### config.mk
export PLATFORM = ihp-sg13g2
export DESIGN_NAME = byte_serial_add_ctrl_flat
export DESIGN_NICKNAME = d
export VERILOG_FILES = /design/src/rtl/byte_serial_add_ctrl_pkg.sv /design/src/rtl/byte_serial_add_ctrl_if.sv /design/src/rtl/byte_serial_add_ctrl_carrySellect8.sv /design/src/rtl/byte_serial_add_ctrl.sv /design/src/flat_wrapper.sv
export SDC_FILE = /design/constraint.sdc
export NUM_CORES = 1
export LEC_CHECK = 0
export BUFFER_PORTS_ARGS = -buffer_cell sg13g2_buf_4
export CAP_MARGIN = 30
export CELL_PAD_IN_SITES_DETAIL_PLACEMENT = 0
export CELL_PAD_IN_SITES_GLOBAL_PLACEMENT = 1
export CORE_MARGIN = 24
export CORE_UTILIZATION = 51
export CTS_CLUSTER_SIZE = 5
export DETAILED_ROUTE_END_ITERATION = 7
export PLACE_DENSITY_LB_ADDON = 0.1
export SLEW_MARGIN = 20
export SYNTH_ARGS = -nofsm -noshare
export SYNTH_HDL_FRONTEND = slang
export SYNTH_SLANG_ARGS = --single-unit
### constraint.sdc
create_clock -name clk -period 2.99 [get_ports clk]
set_input_delay 0.1495 -clock clk [delete_from_list [all_inputs] [get_ports clk]]
set_output_delay 0.1495 -clock clk [all_outputs]
set_load 0.02 [all_outputs]
### src/rtl/byte_serial_add_ctrl_pkg.sv
// Shared types and constants for the byte-serial adder controller.
package byte_serial_add_ctrl_pkg;

  localparam int BYTE_W     = 8;
  localparam int NBYTES_DEF = 4;

  typedef enum logic [1:0] {
    IDLE = 2'd0,
    RUN  = 2'd1,
    DONE = 2'd2
  } state_t;

endpackage

### src/rtl/byte_serial_add_ctrl_if.sv
// Request/result bundle for byte_serial_add_ctrl.
// Optional BYTE_SERIAL_SUB_EN adds the sub_op request bit.
interface byte_serial_add_ctrl_if
  import byte_serial_add_ctrl_pkg::*;
#(
  parameter int NBYTES = NBYTES_DEF
);

  logic                       start;
  logic [BYTE_W*NBYTES-1:0]   a_in;
  logic [BYTE_W*NBYTES-1:0]   b_in;
  logic                       cin;
`ifdef BYTE_SERIAL_SUB_EN
  logic                       sub_op;
`endif
  logic                       busy;
  logic                       done;
  logic [BYTE_W*NBYTES-1:0]   sum_out;
  logic                       cout_out;

  // Requester side
  modport master (
    output start, a_in, b_in, cin,
`ifdef BYTE_SERIAL_SUB_EN
    output sub_op,
`endif
    input  busy, done, sum_out, cout_out
  );

  // Controller side
  modport slave (
    input  start, a_in, b_in, cin,
`ifdef BYTE_SERIAL_SUB_EN
    input  sub_op,
`endif
    output busy, done, sum_out, cout_out
  );

endinterface

### src/rtl/byte_serial_add_ctrl_carrySellect8.sv
// 8-bit carry-select adder: low nibble ripples, high nibble is computed
// for both carry-in values and the low-nibble carry picks one.
module carrySellect8 (
  input  logic [7:0] i_a,
  input  logic [7:0] i_b,
  input  logic       i_cin,
  output logic [7:0] o_sum,
  output logic       o_cout
);

  logic [4:0] w_lo;
  logic [4:0] w_hi0;
  logic [4:0] w_hi1;

  assign w_lo  = {1'b0, i_a[3:0]} + {1'b0, i_b[3:0]} + {4'b0000, i_cin};
  assign w_hi0 = {1'b0, i_a[7:4]} + {1'b0, i_b[7:4]};
  assign w_hi1 = {1'b0, i_a[7:4]} + {1'b0, i_b[7:4]} + 5'd1;

  assign o_sum  = {(w_lo[4] ? w_hi1[3:0] : w_hi0[3:0]), w_lo[3:0]};
  assign o_cout = w_lo[4] ? w_hi1[4] : w_hi0[4];

endmodule

### src/rtl/byte_serial_add_ctrl.sv
// Byte-serial wide adder: one shared 8-bit adder, one limb per cycle, LSB first.
// Optional BYTE_SERIAL_SUB_EN: sub_op=1 computes A-B (cout_out=1 means no borrow).
//
// state | meaning
// IDLE  | waiting for start; operands captured on accept
// RUN   | one limb added per cycle, index 0..NBYTES-1
// DONE  | result/carry copied to outputs, done flagged
module byte_serial_add_ctrl
  import byte_serial_add_ctrl_pkg::*;
#(
  parameter int NBYTES = NBYTES_DEF
) (
  input logic                  clk,
  input logic                  rst_n,
  byte_serial_add_ctrl_if.slave bus
);

  localparam int W     = BYTE_W * NBYTES;
  localparam int IDX_W = (NBYTES > 1) ? $clog2(NBYTES) : 1;
  localparam logic [IDX_W-1:0] LAST_IDX = IDX_W'(NBYTES - 1);

  state_t           r_state;
  logic [IDX_W-1:0] r_idx;
  logic [W-1:0]     r_a;
  logic [W-1:0]     r_b;
  logic [W-1:0]     r_res;
  logic             r_carry;
  logic [W-1:0]     r_sum;
  logic             r_cout;
  logic             r_busy;
  logic             r_done;

  logic [BYTE_W-1:0] w_a_limb;
  logic [BYTE_W-1:0] w_b_limb;
  logic [BYTE_W-1:0] w_sum;
  logic              w_cout;

  // Current limb of each captured operand feeds the shared adder.
  assign w_a_limb = r_a[BYTE_W*r_idx +: BYTE_W];
  assign w_b_limb = r_b[BYTE_W*r_idx +: BYTE_W];

  carrySellect8 u_add (
    .i_a    (w_a_limb),
    .i_b    (w_b_limb),
    .i_cin  (r_carry),
    .o_sum  (w_sum),
    .o_cout (w_cout)
  );

  // Sequencer FSM with registered outputs. done rises together with the
  // sum_out/cout_out load that happens while in DONE, so the pulse always
  // flags freshly valid data.
  always_ff @(posedge clk or negedge rst_n) begin
    if (!rst_n) begin
      r_state <= IDLE;
      r_idx   <= '0;
      r_a     <= '0;
      r_b     <= '0;
      r_res   <= '0;
      r_carry <= 1'b0;
      r_sum   <= '0;
      r_cout  <= 1'b0;
      r_busy  <= 1'b0;
      r_done  <= 1'b0;
    end else begin
      r_done <= 1'b0;
      case (r_state)
        IDLE: begin
          if (bus.start) begin
            r_a <= bus.a_in;
`ifdef BYTE_SERIAL_SUB_EN
            // Subtraction: A + ~B + 1; inverting at capture keeps the adder path plain.
            r_b     <= bus.sub_op ? ~bus.b_in : bus.b_in;
            r_carry <= bus.sub_op ? 1'b1 : bus.cin;
`else
            r_b     <= bus.b_in;
            r_carry <= bus.cin;
`endif
            r_idx   <= '0;
            r_busy  <= 1'b1;
            r_state <= RUN;
          end
        end
        RUN: begin
          r_res[BYTE_W*r_idx +: BYTE_W] <= w_sum;
          r_carry <= w_cout;
          if (r_idx == LAST_IDX) begin
            r_busy  <= 1'b0;
            r_state <= DONE;
          end else begin
            r_idx <= r_idx + IDX_W'(1);
          end
        end
        DONE: begin
          r_sum   <= r_res;
          r_cout  <= r_carry;
          r_done  <= 1'b1;
          r_state <= IDLE;
        end
        default: begin
          r_busy  <= 1'b0;
          r_state <= IDLE;
        end
      endcase
    end
  end

  assign bus.busy     = r_busy;
  assign bus.done     = r_done;
  assign bus.sum_out  = r_sum;
  assign bus.cout_out = r_cout;

endmodule

### src/flat_wrapper.sv
// flat-port wrapper written by rule: the top's interface ports become plain ports
module byte_serial_add_ctrl_flat import byte_serial_add_ctrl_pkg::*;
#(
  parameter int NBYTES = NBYTES_DEF
)
  (clk, rst_n, bus_start, bus_a_in, bus_b_in, bus_cin, bus_busy, bus_done, bus_sum_out, bus_cout_out);
  byte_serial_add_ctrl_if #(.NBYTES(NBYTES)) bus_i ();
  input logic clk;
  input logic rst_n;
  input wire logic [$bits(bus_i.start)-1:0] bus_start;
  input wire logic [$bits(bus_i.a_in)-1:0] bus_a_in;
  input wire logic [$bits(bus_i.b_in)-1:0] bus_b_in;
  input wire logic [$bits(bus_i.cin)-1:0] bus_cin;
  output wire logic [$bits(bus_i.busy)-1:0] bus_busy;
  output wire logic [$bits(bus_i.done)-1:0] bus_done;
  output wire logic [$bits(bus_i.sum_out)-1:0] bus_sum_out;
  output wire logic [$bits(bus_i.cout_out)-1:0] bus_cout_out;
  assign bus_i.start = bus_start;
  assign bus_i.a_in = bus_a_in;
  assign bus_i.b_in = bus_b_in;
  assign bus_i.cin = bus_cin;
  assign bus_busy = bus_i.busy;
  assign bus_done = bus_i.done;
  assign bus_sum_out = bus_i.sum_out;
  assign bus_cout_out = bus_i.cout_out;
  byte_serial_add_ctrl #(.NBYTES(NBYTES)) u_core (.clk(clk), .rst_n(rst_n), .bus(bus_i));
endmodule
### ihp-sg13g2_excerpts/config.mk
# Some lines of ihp-sg13g2/config.mk
# The design's config.mk overrides what is set with ?=.
export DONT_USE_CELLS += \
sg13g2_lgcp_1 \
sg13g2_sighold \
sg13g2_slgcp_1 \
sg13g2_dfrbp_2
export IO_PLACER_V ?= Metal2
export IO_PLACER_H ?= Metal3
export CORE_MARGIN ?= 17.5
export PLACE_DENSITY ?= 0.65
export MIN_ROUTING_LAYER    ?= Metal2
export MAX_ROUTING_LAYER    ?= Metal5
### ihp-sg13g2_excerpts/tech.lef
# Some lines of ihp-sg13g2/lef/sg13g2_tech.lef
LAYER Metal1
  TYPE ROUTING ;
  DIRECTION HORIZONTAL ;
  PITCH 0.42 ;
  WIDTH 0.16 ;
END Metal1
LAYER Metal2
  TYPE ROUTING ;
  DIRECTION VERTICAL ;
  PITCH 0.48 ;
  WIDTH 0.20 ;
END Metal2
LAYER Metal3
  TYPE ROUTING ;
  DIRECTION HORIZONTAL ;
  PITCH 0.42 ;
  WIDTH 0.20 ;
END Metal3
LAYER Metal4
  TYPE ROUTING ;
  DIRECTION VERTICAL ;
  PITCH 0.48 ;
  WIDTH 0.20 ;
END Metal4
LAYER Metal5
  TYPE ROUTING ;
  DIRECTION HORIZONTAL ;
  PITCH 0.42 ;
  WIDTH 0.20 ;
END Metal5
# Some lines of ihp-sg13g2/lef/sg13g2_stdcell.lef
SITE CoreSite
  CLASS CORE ;
  SIZE 0.48 BY 3.78 ;
END CoreSite
### ihp-sg13g2_excerpts/setRC.tcl
# Some lines of ihp-sg13g2/setRC.tcl
# Resistance in kohm and capacitance in pF, per um of wire. Final timing uses extracted values instead.
set_layer_rc -layer Metal2 -resistance 2.53519E-03 -capacitance 1.69121E-04
set_layer_rc -layer Metal3 -resistance 1.54329E-03 -capacitance 1.82832E-04
set_layer_rc -layer Metal4 -resistance 6.31424E-04 -capacitance 1.66454E-04
set_layer_rc -layer Metal5 -resistance 6.84051E-04 -capacitance 8.57431E-05
set_wire_rc -signal -resistance 2.07259E-03 -capacitance 1.73072E-04
set_wire_rc -clock -resistance 2.48603E-03 -capacitance 1.44812E-04
### ihp-sg13g2_excerpts/cells.lib
/* Parts of the Liberty data used for synthesis and timing (excerpt, values as in the source).
   Cells: for some kinds of gate, the type with the most instances after synthesis (run 1). It also
   covers part of the worst setup path after synthesis (run 1). Some of that path's arcs have their
   delay table, in full. Where several tables fit an arc's edges, the slowest sets its delay; tables
   that set no delay on this path are left out. Other cells, attributes and tables are omitted. */
/* ihp-sg13g2/lib/sg13g2_stdcell_typ_1p20V_25C.lib */
library (sg13g2_stdcell_typ_1p20V_25C) {
  delay_model : table_lookup;
  capacitive_load_unit (1,pf);
  leakage_power_unit : "1pW";
  time_unit : "1ns";
  voltage_unit : "1V";
  nom_temperature : 25;
  nom_voltage : 1.2;
  operating_conditions (sg13g2_stdcell_typ_1p20V_25C) {
    process : 1;
    temperature : 25;
    voltage : 1.2;
  }
  lu_table_template (TIMING_DELAY_7x7ds1) {
    variable_1 : input_net_transition;
    variable_2 : total_output_net_capacitance;
  }
  cell (sg13g2_dfrbpq_1) {
    area : 48.9888;
    cell_leakage_power : 510.516;
    pin (Q) {
      direction : "output";
      function : "IQ";
    }
    pin (CLK) {
      direction : "input";
      capacitance : 0.00276968;
    }
    pin (D) {
      direction : "input";
      capacitance : 0.00141962;
    }
    pin (RESET_B) {
      direction : "input";
      capacitance : 0.00508666;
    }
    ff (IQ,IQN) {
      clear : "RESET_B'";
      clocked_on : "CLK";
      next_state : "D";
    }
  }
  cell (sg13g2_mux2_1) {
    area : 18.144;
    cell_leakage_power : 246.339;
    pin (X) {
      direction : "output";
      function : "(!S*A0)+(S*A1)";
    }
    pin (A0) {
      direction : "input";
      capacitance : 0.00278055;
    }
    pin (A1) {
      direction : "input";
      capacitance : 0.00288461;
    }
    pin (S) {
      direction : "input";
      capacitance : 0.00505031;
    }
  }
  cell (sg13g2_mux4_1) {
    area : 38.1024;
    pin (X) {
      direction : "output";
      function : "(A0*(!S0*!S1))+(A1*(S0*!S1))+(A2*(!S0*S1))+(A3*(S0*S1))";
      timing () {
        related_pin : "S0";
        timing_sense : negative_unate;
        timing_type : combinational;
        when : "(A2 * !A3 * S1)";
        cell_fall (TIMING_DELAY_7x7ds1) {
          index_1 ("0.0186, 0.0966, 0.174, 0.3294, 0.6408, 1.263, 2.5074");
          index_2 ("0.001, 0.0234, 0.039, 0.0648, 0.108, 0.18, 0.3");
          values ( \
            "0.194835, 0.275779, 0.316005, 0.376246, 0.473544, 0.633285, 0.898353", \
            "0.234428, 0.315231, 0.355565, 0.416041, 0.513167, 0.672991, 0.938279", \
            "0.259685, 0.3404, 0.380296, 0.440952, 0.538142, 0.697789, 0.963171", \
            "0.296848, 0.377372, 0.417106, 0.477745, 0.574825, 0.734406, 0.999884", \
            "0.352369, 0.433161, 0.472763, 0.533236, 0.630368, 0.789764, 1.05485", \
            "0.432988, 0.514317, 0.554269, 0.61458, 0.711835, 0.871289, 1.13639", \
            "0.545097, 0.628162, 0.66899, 0.729649, 0.827378, 0.987331, 1.25271" \
          );
        }
      }
    }
    pin (A0) {
      direction : "input";
      capacitance : 0.0027824;
    }
    pin (A1) {
      direction : "input";
      capacitance : 0.00275974;
    }
    pin (A2) {
      direction : "input";
      capacitance : 0.00278105;
    }
    pin (A3) {
      direction : "input";
      capacitance : 0.00284281;
    }
    pin (S0) {
      direction : "input";
      capacitance : 0.00824878;
    }
    pin (S1) {
      direction : "input";
      capacitance : 0.00501805;
    }
  }
  cell (sg13g2_nand2_1) {
    area : 7.2576;
    cell_leakage_power : 81.2456;
    pin (Y) {
      direction : "output";
      function : "!(A*B)";
    }
    pin (A) {
      direction : "input";
      capacitance : 0.00288593;
    }
    pin (B) {
      direction : "input";
      capacitance : 0.00297812;
    }
  }
  cell (sg13g2_nor2_1) {
    area : 7.2576;
    cell_leakage_power : 82.9235;
    pin (Y) {
      direction : "output";
      function : "!(A+B)";
    }
    pin (A) {
      direction : "input";
      capacitance : 0.00304068;
    }
    pin (B) {
      direction : "input";
      capacitance : 0.00291906;
    }
  }
  cell (sg13g2_nor3_2) {
    area : 16.3296;
    pin (Y) {
      direction : "output";
      function : "!(A+B+C)";
      timing () {
        related_pin : "B";
        timing_sense : negative_unate;
        timing_type : combinational;
        cell_fall (TIMING_DELAY_7x7ds1) {
          index_1 ("0.0186, 0.0966, 0.174, 0.3294, 0.6408, 1.263, 2.5074");
          index_2 ("0.001, 0.0468, 0.078, 0.1296, 0.216, 0.36, 0.6");
          values ( \
            "0.0259962, 0.0790378, 0.113762, 0.17102, 0.266748, 0.426286, 0.691721", \
            "0.0530125, 0.125909, 0.163097, 0.221231, 0.31699, 0.476251, 0.741871", \
            "0.0680966, 0.161696, 0.204908, 0.267986, 0.366034, 0.525532, 0.790942", \
            "0.0881933, 0.215769, 0.270692, 0.346734, 0.456017, 0.622074, 0.888127", \
            "0.114491, 0.29494, 0.369911, 0.469664, 0.605966, 0.797728, 1.08146", \
            "0.145572, 0.404709, 0.511301, 0.648765, 0.833928, 1.07817, 1.41653", \
            "0.178473, 0.542892, 0.699736, 0.90064, 1.15677, 1.49532, 1.93762" \
          );
        }
      }
    }
    pin (A) {
      direction : "input";
      capacitance : 0.00575969;
    }
    pin (B) {
      direction : "input";
      capacitance : 0.0057518;
    }
    pin (C) {
      direction : "input";
      capacitance : 0.00557185;
    }
  }
}
======== Use of the excerpt's cells after synthesis (run 1) ========
cells by type
  library cell                   count  area of all instances (um2)
  dfrbpq_1                       136    6,662.5
  mux2_1                         105    1,905.1
  nor2_1                         26     188.7
  nand2_1                        21     152.4
  mux4_1                         16     609.6
  nor3_2                         1      16.3
  types not in the excerpt (21)  104    1,135.8
  total                          409    10,670.4

======== Cell delays on the worst setup path before layout (run 1) ========
Ideal clock, no wire load.
launch
  path kind ............................... reg2reg
  launch clock arrival .................... 0.0000 ns
arc by arc
  library cell  timing arc  edge in and out  input slew (ns)  load (pF)  cell delay (ns)
  dfrbpq_1      CLK -> Q    rise -> rise     0.0000           0.0173     0.1948
  buf_16        A -> X      rise -> rise     0.0798           0.0370     0.0928
  buf_16        A -> X      rise -> rise     0.0259           0.1058     0.0803
  mux4_1        S0 -> X     rise -> fall     0.0402           0.0107     0.2408
  xnor2_1       A -> Y      fall -> rise     0.0620           0.0088     0.1165
  nor3_1        C -> Y      rise -> fall     0.1062           0.0030     0.0555
  a221oi_1      B2 -> Y     fall -> rise     0.0356           0.0176     0.2616
  nor3_2        B -> Y      rise -> fall     0.2852           0.0084     0.1016
  xnor2_1       A -> Y      fall -> fall     0.0705           0.0122     0.1435
  o21ai_1       A2 -> Y     fall -> rise     0.0954           0.0014     0.0905
end of the path
  data arrival time ....................... 1.3779 ns
  data required time ...................... 2.8604 ns
  slack ................................... 1.4825 ns

==> impl_metrics.csv, run 1 <==
group,metric,value,unit
run_status,status,"finished with violations",
run_status,violations,"max-fanout violations",
sta,setup_ws,945,ps
place,portBuffers,102,
global_routing,first_global_vias,4357,
floorplan,coreArea,20200,um^2
logic_synthesis,synth_area_leaders,"dfrbpq_1 62%, mux2_1 18%, mux4_1 5.7%, nor2_1 1.8%, a21oi_1 1.7%",
sta,fin_skew,17.1,ps
sta,tns,0,ps
floorplan,std_cell_rows,37,
setup_path,crit_top_cell,"nor2_1",
global_routing,use_metal2,18.6,%
clock_network,cts_buffer_depth,3,
finish,drive_gt1_share,23.7,%
logic_synthesis,seq_area_frac_synth,62.4,%
setup_path,path_cells,"buf_1, mux4_1, nor2_1, o21ai_1, a221oi_1, nor2_1, xor2_1, a21oi_1",
setup_path,crit_slowest_cell,"dfrbpq_1",
clock_network,tritoncts,"done",
finish,num_antenna_cells,0,
setup_path,path_class,"flip-flop to flip-flop",
place,post-place-ws,924,ps
sta,finalSetupViolCount,0,
floorplan,start_util,52.8,%
global_routing,use_metal4,0.0724,%
logic_synthesis,ys_types,27,
detailed_routing,via_per_inst,5.91,
logic_synthesis,syn_area,10700,um^2
clock_network,cts_sinks,136,
clock_network,cts_setup_buffers,0,
clock_network,cts_root_buffer,"buf_8",
setup_path,required,3230,ps
logic_synthesis,ys_ff_latch,136,
finish,postLayoutCellArea,14800,um^2
floorplan,pin_count,103,
detailed_routing,drt_iter0_markers,179,
place,gp_congestion,0.511,
detailed_routing,drc,0,
floorplan,die_y,193,um
sta,hold_violations,0,
detailed_routing,wl_per_cell,30.3,um
setup_path,crit_fanout,8,
floorplan,num_tap_cells,0,
setup_path,reg2reg_to,"u_core.r_res[6]",
flow_run,drv_cap,0,
floorplan,die_area,37100,um^2
clock_network,cts.clk_slew.worst_paths,20,ps
detailed_routing,firstDrtPassIters,4,
global_routing,top_usage_layer,"Metal2",
setup_path,reg2reg_from,"u_core.r_idx[0]",
clock_network,h-tree-depth,5,
detailed_routing,vias,3888,
setup_path,cp.arrival,2290,ps
clock_network,clk-insertion-delay-late,370,ps
global_routing,grt_max_degree,17,
sta,tightest_slew,454,ps
clock_network,cts_resized,0,
global_routing,grt_util_metal3,11.8,%
finish,nets,720,
hold_path,min_from,"bus_start",
setup_path,regToRegSetupSlack,940,ps
sta,fmax,489,MHz
logic_synthesis,synthCells,409,
sta,slew_headroom,81.9,%
place,hpwl,14500,um
hold_path,hold_path.class,"primary input to flip-flop",
setup_path,cp-end-kind,"flip-flop",
logic_synthesis,syn_area_per_cell,26.1,um^2
finish,area_growth_syn_to_layout,38.9,%
floorplan,die-width,193,um
finish,post-route-util,73.3,%
global_routing,grt_usage,7.42,%
global_routing,grt_pass1_wl,30900,um
hold_path,whs_path_depth,3,
setup_path,ff2ff_path_depth,8,
logic_synthesis,synth_top_area_share,62.4,%
logic_synthesis,ys_warn_count,1,
logic_synthesis,synth_top_area_cell,"dfrbpq_1",
place,dpl_cell_area,12200,um^2
setup_path,startpoint_type,"flip-flop",
detailed_routing,drt-total-wl,19900,um
sta,slew_viol_final,0,
clock_network,cts_hold_buf,65,
detailed_routing,final_antenna_net_count,0,
sta,drv_fanout,1,
clock_network,numCtsBuffers,49,
sta,finalCriticalPeriod,2050,ps
sta,finalCritPeriodShare,68.4,%
hold_path,hold_end,"u_core.r_state[0]",
sta,rsz0062_at_grt,"false",
global_routing,antenna_found_initial,0,
setup_path,slowest_delay,380,ps
logic_synthesis,synth_nets,477,
global_routing,overflow,0,
## final cells by class
class | instances | area, um^2
Timing Repair Buffer | 215 | 2900
Clock buffer | 49 | 1500
Inverter | 7 | 38.1
Sequential cell | 136 | 6660
Multi-Input combinational cell | 243 | 3670
Clock inverter | 8 | 43.5
Fill cell | 776 | 5390
## registers in the layout, indices dropped and copies added (netlist names)
signal / cells
u_core.r_carry: 1
u_core.r_b: 32
u_core.bus.busy: 1
u_core.r_a: 32
u_core.r_state: 2
u_core.bus.done: 1
u_core.bus.cout_out: 1
u_core.r_idx: 2
u_core.bus.sum_out: 32
u_core.r_res: 32
## through the flow
stage                     std cells  hold WS (ps)
after global routing            658          34.8
after global placement          536           276
final                           658          65.5
after CTS                       658          66.2
after floorplan                 409           247
after detailed placement        536           280
## worst max-delay path, delay by kind of cell, from the launching register on
kind / cells / cell delay, ps
compound gates: 3 / 560
xor+xnor: 1 / 190
buf+inv: 1 / 260
flops: 1 / 380
mux: 1 / 320
simple gates: 2 / 230
## cell families after synthesis
family	Yosys count	share of synthesized area [%]
AND/OR/NAND/NOR	60	4.42
buffers and inverters	30	3.15
multiplexers	121	23.6
AO/OA/AOI/OAI	43	3.84
flip-flops	136	62.4
XOR/XNOR	19	2.58
## worst max path at each step
stage,startpoint,endpoint,depth (start not counted)
2_1_floorplan,u_core.r_idx[0],u_core.r_res[23],9
3_3_place_gp,u_core.r_idx[0],u_core.r_res[30],8
3_5_place_dp,u_core.r_idx[0],u_core.r_res[6],8
4_1_cts,u_core.r_idx[0],u_core.r_res[6],8
5_1_grt,u_core.r_idx[0],u_core.r_res[7],8
6_report,u_core.r_idx[0],u_core.r_res[6],8
## cells in the final DEF, fill, tap and decap left out
cell / count
dfrbpq_1: 136
mux2_1: 105
buf_4: 102
dlygate4sd3_1: 65
buf_1: 45
buf_8: 33
nor2_1: 26
nand2_1: 21
a21oi_1: 20
o21ai_1: 18
mux4_1: 16
buf_16: 16
inv_1: 15
xnor2_1: 12
xor2_1: 7
nor3_1: 3
buf_2: 3
and2_1: 2
or2_1: 2
a21o_1: 2
nand3_1: 1
a21oi_2: 1
and3_1: 1
a221oi_1: 1
nor2b_1: 1
nor3_2: 1
nand2b_1: 1
nand4_1: 1
a22oi_1: 1
## cells in the mapped netlist
library cell and instances:
mux2_1 105, inv_1 7, and2_1 2, nand4_1 1, dfrbpq_1 136, buf_1 17, xnor2_1 12, buf_2 1
nor3_2 1, buf_4 2, nor2b_1 1, mux4_1 16, o21ai_1 18, and3_1 1, buf_16 3, a22oi_1 1
or2_1 2, a221oi_1 1, nand2b_1 1, a21o_1 2, xor2_1 7, nand2_1 21, a21oi_2 1, nand3_1 1
nor2_1 26, a21oi_1 20, nor3_1 3
## layer usage
layer	part of all wire (%)	vias up	wire length, um
Metal1	-	2073	-
Metal2	54	1760	10700
Metal3	44	53	8840
Metal4	1.8	2	353
Metal5	0.075	-	15
Power of run 1 is not shown: default switching activity piles up to over one toggle a cycle in this logic, so the estimate is an artifact.
==> run 2: changes to the inputs <==
--- a/config.mk
+++ b/config.mk
@@ -10,7 +10,7 @@
 export CELL_PAD_IN_SITES_DETAIL_PLACEMENT = 0
 export CELL_PAD_IN_SITES_GLOBAL_PLACEMENT = 1
 export CORE_MARGIN = 24
-export CORE_UTILIZATION = 51
+export CORE_UTILIZATION = 48
 export CTS_CLUSTER_SIZE = 5
 export DETAILED_ROUTE_END_ITERATION = 7
 export PLACE_DENSITY_LB_ADDON = 0.1
==> constraint.sdc (replaced) <==
create_clock -name clk -period 1.9 [get_ports clk]
set_input_delay 0.095 -clock clk [delete_from_list [all_inputs] [get_ports clk]]
set_output_delay 0.095 -clock clk [all_outputs]
set_load 0.02 [all_outputs]
==> impl_metrics.csv, run 2 (synthesized netlist as in run 1, its figures left out) <==
group,metric,value,unit
place,hpwl,14500,um
setup_path,regToRegSetupSlack,200,ps
run_status,status,"finished with violations",
floorplan,die_y,197,um
finish,drive_gt1_share,26.0,%
global_routing,grt_max_degree,17,
sta,fmax,589,MHz
sta,rsz0062_at_grt,"false",
clock_network,cts.clk_slew.worst_paths,20,ps
setup_path,required,2120,ps
detailed_routing,final_antenna_net_count,0,
detailed_routing,drt-total-wl,19500,um
clock_network,tritoncts,"done",
finish,area_growth_syn_to_layout,39.9,%
clock_network,cts_buffer_depth,3,
sta,finalSetupViolCount,0,
global_routing,antenna_found_initial,0,
floorplan,die_area,38800,um^2
sta,tns,0,ps
detailed_routing,via_per_inst,5.84,
clock_network,clk-insertion-delay-late,360,ps
setup_path,startpoint_type,"flip-flop",
finish,final_cell_mix,"134 x dfrbpq_1, 105 x mux2_1, 104 x buf_4",
finish,nets,727,
sta,fin_skew,4.70,ps
detailed_routing,vias,3881,
sta,finalCritPeriodShare,89.4,%
flow_run,drv_cap,0,
floorplan,num_tap_cells,0,
clock_network,h-tree-depth,5,
setup_path,path_class,"flip-flop to flip-flop",
sta,slew_viol_final,0,
global_routing,overflow,0,
global_routing,grt_pass1_wl,30600,um
setup_path,crit_fanout,7,
detailed_routing,firstDrtPassIters,4,
global_routing,grt_usage,6.94,%
sta,hold_violations,0,
floorplan,die-width,197,um
global_routing,first_global_vias,4410,
place,portBuffers,102,
setup_path,cp-end-kind,"flip-flop",
detailed_routing,drc,0,
finish,nFillCells,843,
clock_network,cts_root_buffer,"buf_8",
place,gp_congestion,0.523,
detailed_routing,wl_per_cell,29.4,um
clock_network,numCtsBuffers,49,
finish,num_antenna_cells,0,
sta,slew_headroom,80.2,%
floorplan,std_cell_rows,38,
hold_path,hold_path.class,"primary input to flip-flop",
detailed_routing,drt_iter0_markers,139,
floorplan,pin_count,103,
floorplan,start_util,49.9,%
clock_network,cts_sinks,136,
sta,fin_hold_ws,28.7,ps
sta,finalCriticalPeriod,1700,ps
sta,tightest_slew,497,ps
finish,layout_commonest_cell,"dfrbpq_1",
sta,drv_fanout,1,
run_status,violations,"max-fanout violations",
floorplan,coreArea,21400,um^2
setup_path,cp.arrival,1920,ps
run 2: through the flow:
| stage | cells | util, % | worst slack [ps] | cell area, um^2 |
|---|---|---|---|---|
| finish | 665 | 69.8 | 201 | 14900 |
| global route | 665 | 69.8 | 66.7 | 14900 |
| CTS | 665 | 69.8 | 79.4 | 14900 |
| detailed placement | 544 | 57.7 | 106 | 12300 |
| floorplan | 409 | - | 393 | 10700 |
| global placement | 544 | 57.7 | 185 | 12300 |
run 2: timing repair:
action,4_1_cts,5_1_grt
setup buffers,0,0
resized for setup,0,2
hold endpoints to repair,64,0
hold buffers,64,0
endpoints found under the setup margin,0,7
run 2: final cells by class:
type	instances	area, um^2	share of cell area (%)
repair buffers	222	3000	20.1
clock buffers	49	1500	10.1
clock inverters	8	43.5	0.292
inverters	7	38.1	0.255
multi-input cells	243	3670	24.6
flip-flops and latches	136	6670	44.7
run 2: worst max-delay path: stages (launching register included):
cell and delay, ps:
dfrbpq_2 250, buf_8 130, mux4_1 300, nor2_1 130
nor3_1 70, a221oi_1 170, buf_1 170, nor2_1 70
xor2_1 140, o21ai_1 130
run 2: path summary, 6_finish.rpt:
check,end,depth (start not counted),start
setup / recovery,u_core.r_res[22],9,u_core.r_idx[0]
hold / removal,u_core.r_state[0],3,bus_start
setup reg to reg,u_core.r_res[22],9,u_core.r_idx[0]
hold reg to reg,u_core.r_res[27],2,u_core.r_res[27]
max in group asynchronous,u_core.r_b[31],4,rst_n
min in group asynchronous,u_core.r_a[23],2,rst_n
run 2: layer usage:
metal / up-vias / wire length [um] / global-route usage (%)
Metal1: 2081 / - / -
Metal2: 1774 / 10100 / 16.4
Metal3: 26 / 9280 / 11.8
Metal4: 0 / 138 / 0
Metal5: - / 0 / 0
Power of run 2 is left out for the same reason.
==> run 3: changes to the inputs <==
--- a/config.mk
+++ b/config.mk
@@ -5,16 +5,18 @@
 export SDC_FILE = /design/constraint.sdc
 export NUM_CORES = 1
 export LEC_CHECK = 0
+export ABC_AREA = 1
 export BUFFER_PORTS_ARGS = -buffer_cell sg13g2_buf_4
 export CAP_MARGIN = 30
 export CELL_PAD_IN_SITES_DETAIL_PLACEMENT = 0
 export CELL_PAD_IN_SITES_GLOBAL_PLACEMENT = 1
 export CORE_MARGIN = 24
-export CORE_UTILIZATION = 48
+export CORE_UTILIZATION = 47
 export CTS_CLUSTER_SIZE = 5
 export DETAILED_ROUTE_END_ITERATION = 7
 export PLACE_DENSITY_LB_ADDON = 0.1
 export SLEW_MARGIN = 20
 export SYNTH_ARGS = -nofsm -noshare
 export SYNTH_HDL_FRONTEND = slang
+export SYNTH_HIERARCHICAL = 1
 export SYNTH_SLANG_ARGS = --single-unit
==> impl_metrics.csv, run 3 <==
group,metric,value,unit
finish,layout_commonest_cell,"dfrbpq_1",
sta,hold_violations,0,
global_routing,first_global_vias,4632,
finish,area_growth_syn_to_layout,41.0,%
sta,rsz0062_at_grt,"true",
setup_path,path_cells,"nor2b_2, buf_2, nand2_1, nand4_1, nor2_2, o21ai_1, nand2_1, nand2_2, nand2_2, nand2_2, nand2_2, a21oi_2, nand4_1, nand2_1, nand2_1, o21ai_1, nand2b_1, nand2_1",
logic_synthesis,syn_area,10600,um^2
sta,tightest_slew,405,ps
logic_synthesis,synth_area_leaders,"dfrbpq_1 63%, mux2_1 17%, nand2_1 6.0%, o21ai_1 3.2%, a22oi_1 2.4%",
logic_synthesis,ys_warn_count,5,
logic_synthesis,synth_top_area_cell,"dfrbpq_1",
logic_synthesis,ys_types,23,
logic_synthesis,seq_area_frac_synth,62.8,%
setup_path,slowest_delay,220,ps
clock_network,cts_root_buffer,"buf_8",
sta,fmax,582,MHz
floorplan,coreArea,22100,um^2
finish,num_antenna_cells,0,
run_status,status,"finished with violations",
setup_path,regToRegSetupSlack,180,ps
sta,finalCritPeriodShare,90.4,%
global_routing,grt_usage,7.27,%
logic_synthesis,synthTopCellsByCount,"136 x dfrbpq_1, 97 x mux2_1, 88 x nand2_1, 37 x o21ai_1, 23 x a22oi_1",
clock_network,cts_buffer_depth,3,
detailed_routing,drc,0,
setup_path,crit_cells,18,
floorplan,start_util,47.9,%
sta,drv_fanout,1,
setup_path,crit_fanout,6,
floorplan,std_cell_rows,39,
floorplan,die-width,198,um
hold_path,hold_path.class,"primary input to flip-flop",
clock_network,tritoncts,"done",
finish,post-route-util,67.6,%
logic_synthesis,syn_area_per_cell,22.5,um^2
finish,postLayoutCellArea,15000,um^2
setup_path,cp.arrival,1970,ps
setup_path,path_class,"flip-flop to flip-flop",
sta,fin_skew,16.1,ps
global_routing,grt_max_degree,17,
global_routing,overflow,0,
sta,slew_headroom,83.8,%
place,hpwl,15200,um
run_status,violations,"max-fanout violations",
clock_network,cts_sinks,136,
detailed_routing,wl_per_cell,27.8,um
hold_path,whs_path_depth,5,
place,portBuffers,102,
detailed_routing,final_antenna_net_count,0,
sta,finalSetupViolCount,0,
setup_path,startpoint_type,"flip-flop",
finish,final_cell_mix,"134 x dfrbpq_1, 104 x buf_4, 97 x mux2_1",
sta,finalCriticalPeriod,1720,ps
global_routing,grt_pass1_wl,32300,um
setup_path,crit_slowest_cell,"dfrbpq_2",
logic_synthesis,synth_most_common_cell,"dfrbpq_1",
setup_path,required,2150,ps
clock_network,cts.clk_slew.worst_paths,30,ps
place,gp_congestion,0.530,
logic_synthesis,synth_top_area_share,62.8,%
detailed_routing,firstDrtPassIters,4,
setup_path,startpoint,"u_core/r_idx[1]",
floorplan,die_y,198,um
setup_path,ff2ff_path_depth,18,
logic_synthesis,synth_nets,539,
setup_path,path_delay_family,"simple AND/OR/NAND/NOR gates",
floorplan,die_area,39300,um^2
finish,drive_gt1_share,25.5,%
clock_network,h-tree-depth,5,
detailed_routing,via_per_inst,5.69,
detailed_routing,vias,4224,
sta,slew_viol_final,0,
global_routing,antenna_found_initial,0,
setup_path,path_buf_inv,1,
detailed_routing,drt-total-wl,20600,um
floorplan,pin_count,103,
logic_synthesis,synth_ff_type,"dfrbpq_1",
setup_path,crit_top_cell,"nand2_1",
clock_network,numCtsBuffers,49,
setup_path,crit_end,"u_core/r_carry",
flow_run,drv_cap,0,
setup_path,reg2reg_to,"u_core/r_carry",
detailed_routing,drt_iter0_markers,176,
place,dpl_cell_area,12200,um^2
clock_network,clk-insertion-delay-late,370,ps
setup_path,cp-end-kind,"flip-flop",
setup_path,reg2reg_from,"u_core/r_idx[1]",
finish,nets,804,
floorplan,num_tap_cells,0,
logic_synthesis,synthCells,471,
logic_synthesis,ys_ff_latch,136,
[run 3: cell types whose count changed in the layout (fill, tap and decap cells not counted), sizes merged, moves of 8 or more]
cell / before / now
a21oi: 21 / 3
a22oi: 1 / 23
buf: 207 / 221
inv: 15 / 27
mux2: 105 / 97
mux4: 16 / 0
nand2: 21 / 97
nor2: 26 / 6
o21ai: 18 / 37
xnor2: 12 / 3
[run 3: how the worst min path moves through the flow]
stage | start | end
after floorplan | rst_n | u_core/bus.busy
after global placement | u_core/r_res[20] | u_core/r_res[20]
after detailed placement | u_core/r_res[20] | u_core/r_res[20]
after CTS | bus_cin | u_core/r_carry
after global routing | bus_cin | u_core/r_carry
final | bus_cin | u_core/r_carry
[run 3: area by class of cell]
class                      instances  area (um^2)
sequential                       136         6670
multi-input combinational        293         3550
fill                             975         7180
timing repair buffer             237         3080
clock buffer                      49         1500
clock inverter                     8         43.5
inverter                          19          122
[run 3: what timing repair did]
item | 4_1_cts | 5_1_grt
endpoints found under the setup margin | 0 | 17
setup buffers | 0 | 10
gates resized for setup | 0 | 19
hold endpoints to repair | 66 | 0
hold buffers | 65 | 0
[run 3: through the flow]
step                worst slack [ps]  TNS, ps  instances  hold WS [ps]
floorplan                        298        0        471           192
global placement                 105        0        610           279
detailed placement              76.5        0        610           283
CTS                             80.6        0        732          2.57
global route                   -38.6    -38.6        742          25.1
finish                           182        0        742          14.2
[run 3: routing by layer]
metal   GRT usage [%]  vias to the layer above  routed length [um]
Metal1              -                     2276                   -
Metal2           17.7                     1902               10900
Metal3           11.9                       46                9320
Metal4          0.102                        0                 358
Metal5              0                        -                   0
[run 3: logic make-up (layout without fill, tap and decap cells)]
logic type | Yosys count | after routing | synth area share (%)
flip-flops | 136 | 136 | 62.8
buffers and inverters | 42 | 313 | 3.98
multiplexers | 97 | 97 | 16.6
XOR/XNOR | 15 | 15 | 2.05
AO/OA/AOI/OAI | 63 | 63 | 5.82
AND/OR/NAND/NOR | 118 | 118 | 8.82
[run 3: worst min-delay path, stage by stage]
cell and delay, ps:
buf_4 60, inv_1 50, o21ai_1 70, nand2b_1 40, nand2_1 40
Power of run 3 is left out for the same reason.
